## src/rtl/rx_pkg.sv

```systemverilog
// Shared constants, FSM state type and popcount helper for the BPSK packet receiver.
// The optional inverted-preamble match is enabled by defining PREAMBLE_INVERT_EN.
package rx_pkg;

    localparam int SIZE_INPUT_BIT  = 32;
    localparam int SIZE_QI         = 16;
    localparam int SIZE_OUTPUT_BIT = 8;
    localparam int SIZE_BIT_PACK   = 1976;
    localparam int SIZE_PREAMBLE   = 32;

    localparam logic [SIZE_PREAMBLE-1:0] PREAMBLE = 32'h1ACFFC1D;
    localparam logic [5:0]               MAX_ERR  = 6'd2;

    localparam int SIZE_PAYLOAD = SIZE_BIT_PACK - SIZE_PREAMBLE;
    localparam int NUM_BYTES    = SIZE_PAYLOAD / SIZE_OUTPUT_BIT;
    localparam int BIT_CNT_W    = $clog2(SIZE_PAYLOAD);

    localparam logic [5:0]           FILL_FULL = 6'(SIZE_PREAMBLE);
    localparam logic [BIT_CNT_W-1:0] LAST_BIT  = BIT_CNT_W'(SIZE_PAYLOAD - 1);

    typedef enum logic {
        SEARCH  = 1'b0,
        PAYLOAD = 1'b1
    } rx_state_t;

    function automatic logic [5:0] popcount32(input logic [31:0] v);
        logic [5:0] c;
        c = '0;
        for (int i = 0; i < 32; i++) begin
            c = c + {5'd0, v[i]};
        end
        return c;
    endfunction

endpackage

```

## src/rtl/preamble_correlator.sv

```systemverilog
// Sliding 32-bit window of hard-decided bits with a saturating fill counter; flags a
// preamble match (and, with PREAMBLE_INVERT_EN, an inverted-preamble match).
module preamble_correlator
    import rx_pkg::*;
(
    input  logic clk_i,
    input  logic rst_n_i,
    input  logic en_i,
    input  logic valid_i,
    input  logic bit_i,
    input  logic clear_i,
    output logic match_o
`ifdef PREAMBLE_INVERT_EN
    ,
    output logic match_inv_o
`endif
);

    logic [SIZE_PREAMBLE-1:0] window_q, window_d;
    logic [5:0]               fill_q, fill_d;
    logic                     shift;
    logic                     full_d;

    always_comb begin
        shift    = en_i && valid_i;
        window_d = window_q;
        fill_d   = fill_q;
        if (shift) begin
            window_d = {window_q[SIZE_PREAMBLE-2:0], bit_i};
            if (fill_q != FILL_FULL) begin
                fill_d = fill_q + 6'd1;
            end
        end
        if (clear_i) begin
            window_d = '0;
            fill_d   = '0;
        end
    end

    // Match is judged on the window including the sample arriving now, so the
    // very next valid sample is already the first payload bit.
    assign full_d  = shift && !clear_i && (fill_d == FILL_FULL);
    assign match_o = full_d && (popcount32(window_d ^ PREAMBLE) <= MAX_ERR);
`ifdef PREAMBLE_INVERT_EN
    assign match_inv_o = full_d && (popcount32(window_d ^ ~PREAMBLE) <= MAX_ERR);
`endif

    always_ff @(posedge clk_i) begin
        if (!rst_n_i) begin
            window_q <= '0;
            fill_q   <= '0;
        end else begin
            window_q <= window_d;
            fill_q   <= fill_d;
        end
    end

endmodule

```

## src/rtl/bpsk_packet_receiver.sv

```systemverilog
// BPSK hard-decision packet receiver: preamble search, then MSB-first byte packing onto a
// valid/ready stream. Defining PREAMBLE_INVERT_EN also accepts 180-degree-rotated packets.
module bpsk_packet_receiver
    import rx_pkg::*;
(
    input  logic                       i_clk,
    input  logic                       i_reset,
    input  logic [SIZE_INPUT_BIT-1:0]  i_data,
    input  logic                       i_valid_input,
    output logic [SIZE_OUTPUT_BIT-1:0] o_data,
    output logic                       o_valid_output,
    input  logic                       i_ready,
    output logic                       o_sync,
    output logic                       o_last,
    output logic                       o_overflow
`ifdef PREAMBLE_INVERT_EN
    ,
    output logic                       o_inverted
`endif
);

    // Output stream: o_valid_output/o_data/o_last form a register stage; a byte moves on
    // when o_valid_output && i_ready at a clock edge and is held unchanged otherwise.

    rx_state_t                  state_q, state_d;
    logic [BIT_CNT_W-1:0]       bit_cnt_q, bit_cnt_d;
    logic [6:0]                 sr_q, sr_d;
    logic [SIZE_OUTPUT_BIT-1:0] data_q, data_d;
    logic                       valid_q, valid_d;
    logic                       last_q, last_d;
    logic                       sync_q, sync_d;
    logic                       ovf_q, ovf_d;

    logic                       rx_bit;
    logic                       pay_bit;
    logic                       match;
    logic                       found;
    logic                       pkt_end;
    logic                       byte_done;
    logic [SIZE_OUTPUT_BIT-1:0] new_byte;
    logic                       unused_iq;

    // I sits in [31:16]; its sign bit is the hard decision, Q is not used.
    assign rx_bit    = i_data[SIZE_INPUT_BIT-1];
    assign unused_iq = ^i_data[SIZE_INPUT_BIT-2:0];

`ifdef PREAMBLE_INVERT_EN
    logic inv_q, inv_d;
    logic match_inv;
    assign found   = match || match_inv;
    assign pay_bit = rx_bit ^ inv_q;
`else
    assign found   = match;
    assign pay_bit = rx_bit;
`endif

    assign new_byte = {sr_q, pay_bit};

    preamble_correlator u_corr (
        .clk_i       (i_clk),
        .rst_n_i     (i_reset),
        .en_i        (state_q == SEARCH),
        .valid_i     (i_valid_input),
        .bit_i       (rx_bit),
        .clear_i     (pkt_end),
        .match_o     (match)
`ifdef PREAMBLE_INVERT_EN
        ,
        .match_inv_o (match_inv)
`endif
    );

    always_comb begin
        state_d   = state_q;
        bit_cnt_d = bit_cnt_q;
        sr_d      = sr_q;
        data_d    = data_q;
        valid_d   = valid_q;
        last_d    = last_q;
        sync_d    = 1'b0;
        ovf_d     = 1'b0;
        pkt_end   = 1'b0;
        byte_done = 1'b0;
`ifdef PREAMBLE_INVERT_EN
        inv_d     = inv_q;
`endif

        if (valid_q && i_ready) begin
            valid_d = 1'b0;
            last_d  = 1'b0;
        end

        case (state_q)
            SEARCH: begin
                if (found) begin
                    state_d   = PAYLOAD;
                    sync_d    = 1'b1;
                    bit_cnt_d = '0;
`ifdef PREAMBLE_INVERT_EN
                    inv_d     = !match;
`endif
                end
            end
            PAYLOAD: begin
                if (i_valid_input) begin
                    sr_d      = new_byte[6:0];
                    bit_cnt_d = bit_cnt_q + 1'b1;
                    byte_done = (bit_cnt_q[2:0] == 3'b111);
                    if (bit_cnt_q == LAST_BIT) begin
                        pkt_end   = 1'b1;
                        state_d   = SEARCH;
                        bit_cnt_d = '0;
                    end
                end
            end
            default: state_d = SEARCH;
        endcase

        // A byte completing while the held one is stuck is dropped, never overwritten.
        if (byte_done) begin
            if (!valid_q || i_ready) begin
                data_d  = new_byte;
                valid_d = 1'b1;
                last_d  = pkt_end;
            end else begin
                ovf_d = 1'b1;
            end
        end
    end

    always_ff @(posedge i_clk) begin
        if (!i_reset) begin
            state_q   <= SEARCH;
            bit_cnt_q <= '0;
            sr_q      <= '0;
            data_q    <= '0;
            valid_q   <= 1'b0;
            last_q    <= 1'b0;
            sync_q    <= 1'b0;
            ovf_q     <= 1'b0;
`ifdef PREAMBLE_INVERT_EN
            inv_q     <= 1'b0;
`endif
        end else begin
            state_q   <= state_d;
            bit_cnt_q <= bit_cnt_d;
            sr_q      <= sr_d;
            data_q    <= data_d;
            valid_q   <= valid_d;
            last_q    <= last_d;
            sync_q    <= sync_d;
            ovf_q     <= ovf_d;
`ifdef PREAMBLE_INVERT_EN
            inv_q     <= inv_d;
`endif
        end
    end

    assign o_data         = data_q;
    assign o_valid_output = valid_q;
    assign o_last         = last_q;
    assign o_sync         = sync_q;
    assign o_overflow     = ovf_q;
`ifdef PREAMBLE_INVERT_EN
    assign o_inverted     = inv_q;
`endif

endmodule

```

## config.mk

```make
export PLATFORM = ihp-sg13g2
export DESIGN_NAME = bpsk_packet_receiver
export DESIGN_NICKNAME = d
export VERILOG_FILES = /design/src/rtl/rx_pkg.sv /design/src/rtl/preamble_correlator.sv /design/src/rtl/bpsk_packet_receiver.sv
export SDC_FILE = /design/constraint.sdc
export NUM_CORES = 1
export LEC_CHECK = 0
export ABC_AREA = 0
export BUFFER_PORTS_ARGS = -buffer_cell sg13g2_buf_4
export CAP_MARGIN = 10
export CORE_MARGIN = 20
export CORE_UTILIZATION = 50
export CTS_CLUSTER_SIZE = 6
export DETAILED_ROUTE_END_ITERATION = 7
export PLACE_DENSITY_LB_ADDON = 0.08
export SYNTH_ARGS = -nofsm -noshare
export SYNTH_HDL_FRONTEND = slang
export SYNTH_SLANG_ARGS = --single-unit
```

## constraint.sdc

```tcl
create_clock -name i_clk -period 5.56 [get_ports i_clk]
set_input_delay 0.556 -clock i_clk [delete_from_list [all_inputs] [get_ports i_clk]]
set_output_delay 0.556 -clock i_clk [all_outputs]
set_load 0.01 [all_outputs]
```

## ihp-sg13g2_excerpts/config.mk

```make
# Some lines of ihp-sg13g2/config.mk
# A value set with ?= is a default, which the design's own settings replace.
export DONT_USE_CELLS += \
sg13g2_lgcp_1 \
sg13g2_sighold \
sg13g2_slgcp_1 \
sg13g2_dfrbp_2
export IO_PLACER_V ?= Metal2
export IO_PLACER_H ?= Metal3
export MIN_ROUTING_LAYER    ?= Metal2
export MAX_ROUTING_LAYER    ?= Metal5
```

## ihp-sg13g2_excerpts/tech.lef

```lef
# Some lines of ihp-sg13g2/lef/sg13g2_tech.lef
LAYER Metal1
  TYPE ROUTING ;
  DIRECTION HORIZONTAL ;
  PITCH 0.42 ;
  WIDTH 0.16 ;
END Metal1
LAYER Metal2
  TYPE ROUTING ;
  DIRECTION VERTICAL ;
  PITCH 0.48 ;
  WIDTH 0.20 ;
END Metal2
LAYER Metal3
  TYPE ROUTING ;
  DIRECTION HORIZONTAL ;
  PITCH 0.42 ;
  WIDTH 0.20 ;
END Metal3
LAYER Metal4
  TYPE ROUTING ;
  DIRECTION VERTICAL ;
  PITCH 0.48 ;
  WIDTH 0.20 ;
END Metal4
LAYER Metal5
  TYPE ROUTING ;
  DIRECTION HORIZONTAL ;
  PITCH 0.42 ;
  WIDTH 0.20 ;
END Metal5
# Some lines of ihp-sg13g2/lef/sg13g2_stdcell.lef
SITE CoreSite
  CLASS CORE ;
  SIZE 0.48 BY 3.78 ;
END CoreSite
```

## ihp-sg13g2_excerpts/setRC.tcl

```tcl
# Some lines of ihp-sg13g2/setRC.tcl
# kohm/um and pF/um, for estimates until the routed wires are extracted.
set_layer_rc -layer Metal2 -resistance 2.53519E-03 -capacitance 1.69121E-04
set_layer_rc -layer Metal3 -resistance 1.54329E-03 -capacitance 1.82832E-04
set_layer_rc -layer Metal4 -resistance 6.31424E-04 -capacitance 1.66454E-04
set_layer_rc -layer Metal5 -resistance 6.84051E-04 -capacitance 8.57431E-05
set_wire_rc -signal -resistance 2.07259E-03 -capacitance 1.73072E-04
set_wire_rc -clock -resistance 2.48603E-03 -capacitance 1.44812E-04
```

## ihp-sg13g2_excerpts/cells.lib

```liberty
/* Parts of the Liberty data used for synthesis and timing (excerpt, values as in the source). It
   holds, for a selection of cell families, the type with the most total area after synthesis. Some
   cells of the worst setup path after layout are included. Some of that path's arcs have their
   delay table, with only the index points near the path's slews and loads. Where several tables fit
   an arc's edges, the slowest sets its delay; tables that set no delay on this path are left out.
   Further tables are examples, with their first few index points only. Everything else is left out.
   */
/* ihp-sg13g2/lib/sg13g2_stdcell_typ_1p20V_25C.lib */
library (sg13g2_stdcell_typ_1p20V_25C) {
  delay_model : table_lookup;
  capacitive_load_unit (1,pf);
  leakage_power_unit : "1pW";
  time_unit : "1ns";
  voltage_unit : "1V";
  input_threshold_pct_fall : 50;
  input_threshold_pct_rise : 50;
  nom_temperature : 25;
  nom_voltage : 1.2;
  output_threshold_pct_fall : 50;
  output_threshold_pct_rise : 50;
  slew_lower_threshold_pct_fall : 20;
  slew_lower_threshold_pct_rise : 20;
  slew_upper_threshold_pct_fall : 80;
  slew_upper_threshold_pct_rise : 80;
  operating_conditions (sg13g2_stdcell_typ_1p20V_25C) {
    process : 1;
    temperature : 25;
    voltage : 1.2;
  }
  power_lut_template (POWER_7x7ds1) {
    variable_1 : input_transition_time;
    variable_2 : total_output_net_capacitance;
  }
  lu_table_template (TIMING_DELAY_7x7ds1) {
    variable_1 : input_net_transition;
    variable_2 : total_output_net_capacitance;
  }
  power_lut_template (passive_POWER_7x1ds1) {
    variable_1 : input_transition_time;
  }
  cell (sg13g2_a21oi_1) {
    area : 9.072;
    cell_leakage_power : 114.477;
    pin (Y) {
      direction : "output";
      function : "!((A1*A2)+B1)";
      timing () {
        related_pin : "B1";
        timing_sense : negative_unate;
        timing_type : combinational;
        when : "(A1 * !A2)";
        cell_fall (TIMING_DELAY_7x7ds1) {
          index_1 ("0.0966, 0.174");
          index_2 ("0.001, 0.0234, 0.039");
          values ( \
            "0.0440485, 0.120523, 0.158282", \
            "0.0556424, 0.155019, 0.199287" \
          );
        }
      }
    }
    pin (A1) {
      direction : "input";
      capacitance : 0.00301392;
    }
    pin (A2) {
      direction : "input";
      capacitance : 0.00304949;
    }
    pin (B1) {
      direction : "input";
      capacitance : 0.00287829;
    }
  }
  cell (sg13g2_and4_1) {
    area : 14.5152;
    pin (X) {
      direction : "output";
      function : "(A*B*C*D)";
      timing () {
        related_pin : "C";
        timing_sense : positive_unate;
        timing_type : combinational;
        cell_fall (TIMING_DELAY_7x7ds1) {
          index_1 ("0.0966, 0.174");
          index_2 ("0.001, 0.0234, 0.039");
          values ( \
            "0.111721, 0.171103, 0.206437", \
            "0.138432, 0.19938, 0.234746" \
          );
        }
      }
    }
    pin (A) {
      direction : "input";
      capacitance : 0.00236977;
    }
    pin (B) {
      direction : "input";
      capacitance : 0.00249579;
    }
    pin (C) {
      direction : "input";
      capacitance : 0.00249119;
    }
    pin (D) {
      direction : "input";
      capacitance : 0.00249915;
    }
  }
  cell (sg13g2_dfrbpq_1) {
    area : 48.9888;
    cell_leakage_power : 510.516;
    pin (Q) {
      direction : "output";
      function : "IQ";
    }
    pin (CLK) {
      direction : "input";
      capacitance : 0.00276968;
      internal_power () {
        rise_power (passive_POWER_7x1ds1) {
          index_1 ("0.0186, 0.0966");
          values ( \
            "0.0110468, 0.0106605" \
          );
        }
      }
    }
    pin (D) {
      direction : "input";
      capacitance : 0.00141962;
    }
    pin (RESET_B) {
      direction : "input";
      capacitance : 0.00508666;
    }
    ff (IQ,IQN) {
      clear : "RESET_B'";
      clocked_on : "CLK";
      next_state : "D";
    }
  }
  cell (sg13g2_nand2_1) {
    area : 7.2576;
    cell_leakage_power : 81.2456;
    pin (Y) {
      direction : "output";
      function : "!(A*B)";
      internal_power () {
        related_pin : "B";
        rise_power (POWER_7x7ds1) {
          index_1 ("0.0186, 0.0966, 0.174");
          index_2 ("0.001, 0.0234");
          values ( \
            "0.00191815, 0.00206323", \
            "0.00176814, 0.00192937", \
            "0.00188254, 0.00186873" \
          );
        }
      }
    }
    pin (A) {
      direction : "input";
      capacitance : 0.00288593;
    }
    pin (B) {
      direction : "input";
      capacitance : 0.00297812;
    }
  }
  cell (sg13g2_nand3_1) {
    area : 9.072;
    pin (Y) {
      direction : "output";
      function : "!(A*B*C)";
      timing () {
        related_pin : "C";
        timing_sense : negative_unate;
        timing_type : combinational;
        cell_rise (TIMING_DELAY_7x7ds1) {
          index_1 ("0.0966, 0.174, 0.3294");
          index_2 ("0.001, 0.0234");
          values ( \
            "0.0617536, 0.139592", \
            "0.0792797, 0.175198", \
            "0.102656, 0.231595" \
          );
        }
      }
    }
    pin (A) {
      direction : "input";
      capacitance : 0.00287977;
    }
    pin (B) {
      direction : "input";
      capacitance : 0.00300949;
    }
    pin (C) {
      direction : "input";
      capacitance : 0.00297917;
    }
  }
  cell (sg13g2_nor3_1) {
    area : 9.072;
    pin (Y) {
      direction : "output";
      function : "!(A+B+C)";
      timing () {
        related_pin : "B";
        timing_sense : negative_unate;
        timing_type : combinational;
        cell_rise (TIMING_DELAY_7x7ds1) {
          index_1 ("0.0186, 0.0966");
          index_2 ("0.001, 0.0234");
          values ( \
            "0.0713288, 0.270165", \
            "0.0964829, 0.298894" \
          );
        }
      }
    }
    pin (A) {
      direction : "input";
      capacitance : 0.00301098;
    }
    pin (B) {
      direction : "input";
      capacitance : 0.00302226;
    }
    pin (C) {
      direction : "input";
      capacitance : 0.00289876;
    }
  }
  cell (sg13g2_xnor2_1) {
    area : 14.5152;
    cell_leakage_power : 194.767;
    pin (Y) {
      direction : "output";
      function : "!(A^B)";
    }
    pin (A) {
      direction : "input";
      capacitance : 0.00562179;
    }
    pin (B) {
      direction : "input";
      capacitance : 0.00508831;
    }
  }
  cell (sg13g2_xor2_1) {
    area : 14.5152;
    pin (X) {
      direction : "output";
      function : "(A^B)";
      timing () {
        related_pin : "A";
        timing_sense : positive_unate;
        timing_type : combinational;
        when : "!B";
        cell_rise (TIMING_DELAY_7x7ds1) {
          index_1 ("0.0186, 0.0966");
          index_2 ("0.001, 0.0234, 0.039");
          values ( \
            "0.0718354, 0.20564, 0.296091", \
            "0.108702, 0.241829, 0.332504" \
          );
        }
      }
      timing () {
        related_pin : "A";
        timing_sense : non_unate;
        timing_type : combinational;
        cell_rise (TIMING_DELAY_7x7ds1) {
          index_1 ("0.0186, 0.0966");
          index_2 ("0.001, 0.0234, 0.039");
          values ( \
            "0.0587262, 0.190667, 0.281033", \
            "0.0873396, 0.223767, 0.314427" \
          );
        }
      }
    }
    pin (A) {
      direction : "input";
      capacitance : 0.00574527;
    }
    pin (B) {
      direction : "input";
      capacitance : 0.00513561;
    }
  }
}
```

Yosys cells after proc, flatten, opt, wreduce, memory -nomap -nowiden
Index checks and enable logic that the tools add are counted.
{"block": "classes", "n_bitwise": 3, "n_eq_ne": 6, "addsub": 33, "n_reduce_logical": 13, "magnitude_cmp": 1, "n_mux": 25}
{"operator": "$add 6x1->6", "count": 30}
{"operator": "$mux 32", "count": 2}
{"operator": "$mux 11", "count": 3}
{"operator": "$pmux 11 s2", "count": 1}
{"operator": "$not 19->19", "count": 1}
{"operator": "$mux 6", "count": 3}
{"operator": "$mux 1", "count": 15}
{"operator": "$add 11x1->11 const B", "count": 1}
{"operator": "$eq 11x11->1 const B", "count": 1}
{"operator": "$reduce_and 2->1", "count": 4}
{"operator": "$add 6x1->6 const B", "count": 1}
{"operator": "$eq 6x6->1 const B", "count": 1}
{"operator": "$le 6x2->1 const B", "count": 1}
{"operator": "$ne 6x6->1 const B", "count": 1}
{"operator": "$logic_and 1x1->1", "count": 5}
{"operator": "$ne 2x2->1 const B", "count": 2}
{"operator": "$eq 3x3->1 const B", "count": 1}
{"operator": "$add 1x1->2", "count": 1}
{"operator": "$logic_not 1->1", "count": 2}
{"operator": "$not 1->1", "count": 2}
{"operator": "$pmux 1 s2", "count": 1}
{"operator": "$reduce_or 2->1", "count": 1}
{"operator": "$logic_or 1x1->1", "count": 1}
{"block": "word_totals", "reg_bits": 69, "input_bits": 36, "wordCells": 91}

Logic depth before layout (Yosys ltp)
{"block": "depth", "word_depth": 41, "ltp_mapped": 17}

Cells and area by module
Synthesis repeated with hierarchy kept, for this count alone.
{"block": "unflattened", "hier_cells": 699, "hier_area_um2": 9889.9}
{"module": "preamble_correlator", "area_per_inst_um2": 7239.2, "cells_per_inst": 555, "instances": 1}
{"module": "bpsk_packet_receiver", "area_per_inst_um2": 2650.8, "cells_per_inst": 144, "instances": 1}

Least setup slack after synthesis
OpenSTA, ideal clock, no wires.
{"block": "synth_path", "path_kind": "input to register", "startpoint": "input port i_valid_input", "endpoint": "register bit_cnt_q[7]", "slack_ps": 2891, "arrival_time_ps": 2539, "required_ps": 5430, "stages": 14, "path_cell_list": "nor2b_1 -> buf_2 -> buf_1 -> mux2_1 -> a221oi_1 -> xnor2_1 -> mux2_1 -> xor2_1 -> xnor2_1 -> xor2_1 -> mux2_1 -> nand2b_1 -> and4_1 -> nor3_1"}
{"block": "synth_via", "elab_chain_cells": 39, "word_cells_on_any_way": 48, "cone_classes": "add/sub: 31; order compare: 1; eq/ne: 3; mux: 6; bitwise: 1; reduce/logical: 6"}
{"element": "start: declaration", "line": "bpsk_packet_receiver.sv:9", "source": "input logic i_valid_input,"}
{"element": "$mux 1 or $logic_and 1x1->1 (tied branches)", "line": "bpsk_packet_receiver.sv:105, preamble_correlator.sv:25"}
{"element": "$mux 1 or $mux 32 (tied branches)", "line": "bpsk_packet_receiver.sv:93, preamble_correlator.sv:28"}
{"element": "$mux 32", "line": "preamble_correlator.sv:34", "source": "if (clear_i) begin"}
{"element": "$not 19->19 (no source line)"}
{"element": "$add 1x1->2", "line": "rx_pkg.sv:30", "source": "c = c + {5'd0, v[i]};"}
{"element": "$add 6x1->6 (30 in a row)", "line": "rx_pkg.sv:30"}
{"element": "$le 6x2->1", "line": "preamble_correlator.sv:43", "source": "assign match_o = full_d && (popcount32(window_d ^ PREAMBLE) <= MAX_ERR);"}
{"element": "$logic_and 1x1->1", "line": "preamble_correlator.sv:43"}
{"element": "$ne 2x2->1 (no source line)"}
{"element": "$reduce_and 2->1 (no source line) *"}
{"element": "end signal: assignment", "line": "bpsk_packet_receiver.sv:146", "source": "bit_cnt_q <= bit_cnt_d;"}
{"element": "end: declaration", "line": "bpsk_packet_receiver.sv:26", "source": "logic [BIT_CNT_W-1:0] bit_cnt_q, bit_cnt_d;"}
Every way passes the cells marked *; elsewhere a longest branch is shown, timed or not.
A chain may end at the register's enable or synchronous reset.

Worst setup path after layout
{"block": "layout_path", "startpoint": "input port i_valid_input", "endpoint": "register bit_cnt_q[10]"}
The elaborated chain is that of the path after synthesis.

The excerpt's cells in the synthesized netlist
{"lib_cell": "dfrbpq_1", "count": 69, "area_um2": 3380.2}
{"lib_cell": "nand2_1", "count": 99, "area_um2": 718.5}
{"lib_cell": "a21oi_1", "count": 78, "area_um2": 707.6}
{"lib_cell": "xnor2_1", "count": 35, "area_um2": 508.0}
{"lib_cell": "xor2_1", "count": 32, "area_um2": 464.5}
{"lib_cell": "nand3_1", "count": 25, "area_um2": 226.8}
{"lib_cell": "and4_1", "count": 9, "area_um2": 130.6}
{"lib_cell": "nor3_1", "count": 11, "area_um2": 99.8}
{"lib_cell": "types not in the excerpt (27)", "count": 316, "area_um2": 3363.5}
{"lib_cell": "total", "count": 674, "area_um2": 9599.6}

Worst setup path after layout, arc by arc
Extracted parasitics: loads include the wires, and delays are computed at the effective capacitance, not at the whole load.
{"block": "layout_launch", "path_kind": "input to register", "input_arrival_ns": 0.5560}
{"lib_cell": "buf_4", "pins": "A->X", "edge_in_out": "fall->fall", "wire_delay_in_ns": 0.0001, "input_slew_ns": 0.0001, "load_cap_pF": 0.0251, "cell_delay_ns": 0.0700}
{"lib_cell": "nand2b_1", "pins": "B->Y", "edge_in_out": "fall->rise", "wire_delay_in_ns": 0.0004, "input_slew_ns": 0.0322, "load_cap_pF": 0.0188, "cell_delay_ns": 0.0839}
{"lib_cell": "buf_1", "pins": "A->X", "edge_in_out": "rise->rise", "wire_delay_in_ns": 0.0005, "input_slew_ns": 0.0891, "load_cap_pF": 0.0391, "cell_delay_ns": 0.1894}
{"lib_cell": "buf_1", "pins": "A->X", "edge_in_out": "rise->rise", "wire_delay_in_ns": 0.0001, "input_slew_ns": 0.1645, "load_cap_pF": 0.0455, "cell_delay_ns": 0.2293}
{"lib_cell": "buf_1", "pins": "A->X", "edge_in_out": "rise->rise", "wire_delay_in_ns": 0.0005, "input_slew_ns": 0.1904, "load_cap_pF": 0.0377, "cell_delay_ns": 0.2137}
{"lib_cell": "buf_1", "pins": "A->X", "edge_in_out": "rise->rise", "wire_delay_in_ns": 0.0005, "input_slew_ns": 0.1594, "load_cap_pF": 0.0304, "cell_delay_ns": 0.1860}
{"lib_cell": "a21oi_1", "pins": "B1->Y", "edge_in_out": "rise->fall", "wire_delay_in_ns": 0.0001, "input_slew_ns": 0.1301, "load_cap_pF": 0.0037, "cell_delay_ns": 0.0595}
{"lib_cell": "a221oi_1", "pins": "B2->Y", "edge_in_out": "fall->rise", "wire_delay_in_ns": 0.0000, "input_slew_ns": 0.0681, "load_cap_pF": 0.0312, "cell_delay_ns": 0.3951}
{"lib_cell": "nor2_1", "pins": "B->Y", "edge_in_out": "rise->fall", "wire_delay_in_ns": 0.0008, "input_slew_ns": 0.4400, "load_cap_pF": 0.0102, "cell_delay_ns": 0.1400}
{"lib_cell": "nand3_1", "pins": "C->Y", "edge_in_out": "fall->rise", "wire_delay_in_ns": 0.0001, "input_slew_ns": 0.1076, "load_cap_pF": 0.0052, "cell_delay_ns": 0.0792}
{"lib_cell": "a21oi_1", "pins": "A1->Y", "edge_in_out": "rise->fall", "wire_delay_in_ns": 0.0001, "input_slew_ns": 0.0795, "load_cap_pF": 0.0044, "cell_delay_ns": 0.0784}
{"lib_cell": "or4_1", "pins": "A->X", "edge_in_out": "fall->fall", "wire_delay_in_ns": 0.0001, "input_slew_ns": 0.0550, "load_cap_pF": 0.0135, "cell_delay_ns": 0.2470}
{"lib_cell": "xor2_1", "pins": "A->X", "edge_in_out": "fall->rise", "wire_delay_in_ns": 0.0002, "input_slew_ns": 0.0754, "load_cap_pF": 0.0062, "cell_delay_ns": 0.1107}
{"lib_cell": "xor2_1", "pins": "A->X", "edge_in_out": "rise->rise", "wire_delay_in_ns": 0.0000, "input_slew_ns": 0.0794, "load_cap_pF": 0.0144, "cell_delay_ns": 0.1804}
{"lib_cell": "mux2_1", "pins": "S->X", "edge_in_out": "rise->fall", "wire_delay_in_ns": 0.0002, "input_slew_ns": 0.1438, "load_cap_pF": 0.0132, "cell_delay_ns": 0.2210}
{"lib_cell": "nand2b_1", "pins": "A_N->Y", "edge_in_out": "fall->fall", "wire_delay_in_ns": 0.0001, "input_slew_ns": 0.0640, "load_cap_pF": 0.0200, "cell_delay_ns": 0.1628}
{"lib_cell": "and4_1", "pins": "C->X", "edge_in_out": "fall->fall", "wire_delay_in_ns": 0.0005, "input_slew_ns": 0.1450, "load_cap_pF": 0.0046, "cell_delay_ns": 0.1382}
{"lib_cell": "nor3_1", "pins": "B->Y", "edge_in_out": "fall->rise", "wire_delay_in_ns": 0.0000, "input_slew_ns": 0.0303, "load_cap_pF": 0.0030, "cell_delay_ns": 0.0927}
{"block": "layout_path_end", "arrival_time_ns": 3.4376, "required_ns": 5.7649, "slack_ns": 2.3273}

==> results.py <==
metrics = {
    "outcome": {
        "outcome": "complete, but fails checks",
        "violations": "max-fanout violations",
    },
    "synth": {
        "postSynthCellCount": 674,
        "yosysTopAreaCellShare_pct": 35.21,
        "synth_common_cells": "nand2_1, a21oi_1, dfrbpq_1",
        "post-synth-top-area-cell": "dfrbpq_1",
        "ys_ff_latch": 69,
        "yosysWarnings": 1,
        "synthDistinctLibCells": 35,
        "yosysMostFrequentCell": "nand2_1",
        "synth_area_leaders": "dfrbpq_1, nand2_1, a21oi_1, xnor2_1, mux2_1",
        "synth_sequential_area_ratio_pct": 35.21,
        "avgSynthCellArea_um2": 14.24,
        "yosys_most_used_dff": "dfrbpq_1",
        "syn_area_um2": 9600,
    },
    "sta": {
        "drv_slew": 0,
        "rsz0062_at_grt": "false",
        "max_freq_mhz": 309.3,
        "setup-violations-final": 0,
        "fin_crit_sh_pct": 58.14,
        "fin_skew_ns": 0.005366,
        "tns_ns": 0,
        "period_needed_ns": 3.233,
        "hold_viol_final": 0,
        "fin_ws_ns": 2.327,
        "drv_fanout": 1,
        "worst_pin_slew_ns": 0.5181,
        "max-slew-margin-rel_pct": 79.34,
    },
    "drt": {
        "drc": 0,
        "vias_per_cell": 6.010,
        "wl_per_cell_um": 21.81,
        "vias": 4598,
        "totalWireLength_mm": 16.68,
        "ant_nets": 0,
        "dr.pass1.iters": 4,
        "first_iter_violations": 195,
    },
    "clock_network": {
        "cts.reportedPaths.clkPinSlew_ns": 0.03,
        "ctsRootBufferMaster": "buf_4",
        "ctsHoldBuffers": 0,
        "cts_resized": 0,
        "cts_setup_buffers": 0,
        "cts.path.max_buffers": 2,
        "cts_tree": "done",
        "cts-htree-levels": 4,
        "clk_latency_ns": 0.34,
        "cts_made_buffers": 17,
        "cts_sinks": 69,
    },
    "setup_path": {
        "cp_top_family": "simple AND/OR/NAND/NOR gates",
        "crit_arrival_ns": 3.44,
        "crit_path_max_incr_delay_ns": 0.40,
        "path_cells": "buf_4 > nand2b_1 > buf_1 > buf_1 > buf_1 > buf_1 > a21oi_1 > a221oi_1 > nor2_1 > nand3_1 > a21oi_1 > or4_1 > xor2_1 > xor2_1 > mux2_1 > nand2b_1 > and4_1 > nor3_1",
        "crit_path_end_kind": "register",
        "cp_common_cell": "buf_1",
        "cp_slowest_cell": "a221oi_1",
        "required_ns": 5.76,
        "crit_fanout": 8,
        "path_class": "in2reg",
        "start_kind": "input port",
        "path_buf_inv": 5,
    },
    "placed_design": {
        "hpwlAfterDp_mm": 12.79,
        "place_congestion": 0.4531,
        "io_buffers": 16,
        "dp.cells": 737,
        "placed_cell_area_um2": 9965,
        "post-place-ws_ns": 1.945,
    },
    "global_route": {
        "overflow": 0,
        "grt_first_pass_wirelength_mm": 27.04,
        "grt_pass1_vias": 4532,
        "grt_usage_pct": 7.320,
        "grt_max_degree": 17,
        "antenna_found_initial": 0,
    },
    "layout": {
        "design_area_um2": 10420,
        "layout-drive-gt1-share_pct": 5.882,
        "final_cells": 765,
        "n_fill_cell": 1046,
        "area_delta_synth_final_pct": 8.505,
        "layout.nets": 792,
        "diodes": 0,
    },
    "pwr": {
        "seqPwrFrac_pct": 59.8,
        "intPower_mw": 0.9267,
        "ir_worst_vdd_uv": 2703,
        "switching_share_pct": 17.83,
        "p_per_area_nw_per_um2": 108.3,
        "combPwrFrac_pct": 6.9,
        "switching_power_mw": 0.2012,
        "pwr-share-clk_pct": 33.3,
        "p_leak_nw": 530.0,
    },
    "job": {
        "cap_violations": 0,
    },
    "floorplanning": {
        "dieArea_um2": 31890,
        "die_x_um": 178.6,
        "taps": 0,
        "ios": 48,
        "start_util_pct": 52.49,
        "coreArea_um2": 18290,
        "rows": 35,
        "die_h_um": 178.6,
    },
    "worst_hold_path": {
        "hold_class": "reg2reg",
    },
}
[cells by family (layout without fill, tap and decap cells)]
family	count (synthesis)	count (layout)	share of synthesized area, %
simple gates	295	295	26.71
compound gates	139	139	14.10
flops	69	69	35.21
buf+inv	69	92	7.201
xor+xnor	67	67	10.13
mux	34	34	6.577
other cells	1	69	0.07560
[registers in the layout (all words and copies together), names as in the netlist]
signal	count
o_valid_output	1
o_overflow	1
sr_q	7
u_corr.window_q	32
o_data	8
o_sync	1
u_corr.fill_q	6
bit_cnt_q	11
state_q	1
o_last	1
[layout make-up]
| cell class | count | area, um2 | area share [%] |
|---|---|---|---|
| Timing Repair Buffer | 54 | 508.0 | 4.877 |
| Multi-Input combinational cell | 535 | 5521 | 53.00 |
| Tie cell | 69 | 500.8 | 4.808 |
| Sequential cell | 69 | 3380 | 32.45 |
| Clock buffer | 17 | 391.9 | 3.762 |
| Inverter | 10 | 54.43 | 0.5226 |
| Clock inverter | 11 | 59.88 | 0.5748 |
[power by group through the flow]
stage,combinational [mW],clock (mW),sequential (mW)
after floorplan,0.0625,0,0.681
after global placement,0.0749,0,0.682
after detailed placement,0.0766,0,0.682
after CTS,0.0769,0.388,0.674
after global routing,0.0855,0.412,0.674
final,0.0779,0.376,0.675
[placed cells by master, fill, tap and decap left out, types with 25 or more instances in the layout]
cell type / count
dfrbpq_1: 69
xnor2_1: 35
nand2_1: 99
nor2_1: 47
xor2_1: 32
a21oi_1: 78
tiehi: 69
buf_1: 38
mux2_1: 26
o21ai_1: 35
nand3_1: 25
[worst reg2reg max path, delay by kind of cell (launching register included)]
family,cells,stage delay (ns)
compound gates,3,0.54
buf+inv,4,0.82
simple gates,7,0.98
mux,1,0.22
xor+xnor,2,0.29
flops,1,0.19
[path summary, 6_finish.rpt]
| check | slack, ns | from | cells after the start | to |
|---|---|---|---|---|
| setup / recovery | 2.33 | i_valid_input | 18 | bit_cnt_q[10] |
| hold / removal | 0.30 | sr_q[6] | 2 | o_data[7] |
| setup reg to reg | 2.39 | state_q | 17 | bit_cnt_q[10] |
| hold reg to reg | 0.30 | sr_q[6] | 2 | o_data[7] |
[through the flow]
stage	total power, mW	hold WS (ns)	utilization (%)
6_report	1.128	0.2960	56.95
5_1_grt	1.171	0.3215	56.95
4_1_cts	1.139	0.2969	56.95
3_5_place_dp	0.7582	0.2872	54.48
3_3_place_gp	0.7565	0.2836	54.48
2_1_floorplan	0.7433	0.2733	-
[layer usage]
metal	share of wire (%)	global-route usage, %	vias to the layer above	routed length (um)
Metal5	0.096	0	-	16
Metal4	3.0	0	4	494
Metal3	43	11.32	101	7101
Metal2	54	18.81	2057	9068
Metal1	-	-	2436	-
No activity file was read; power rests on OpenSTA's default activity.
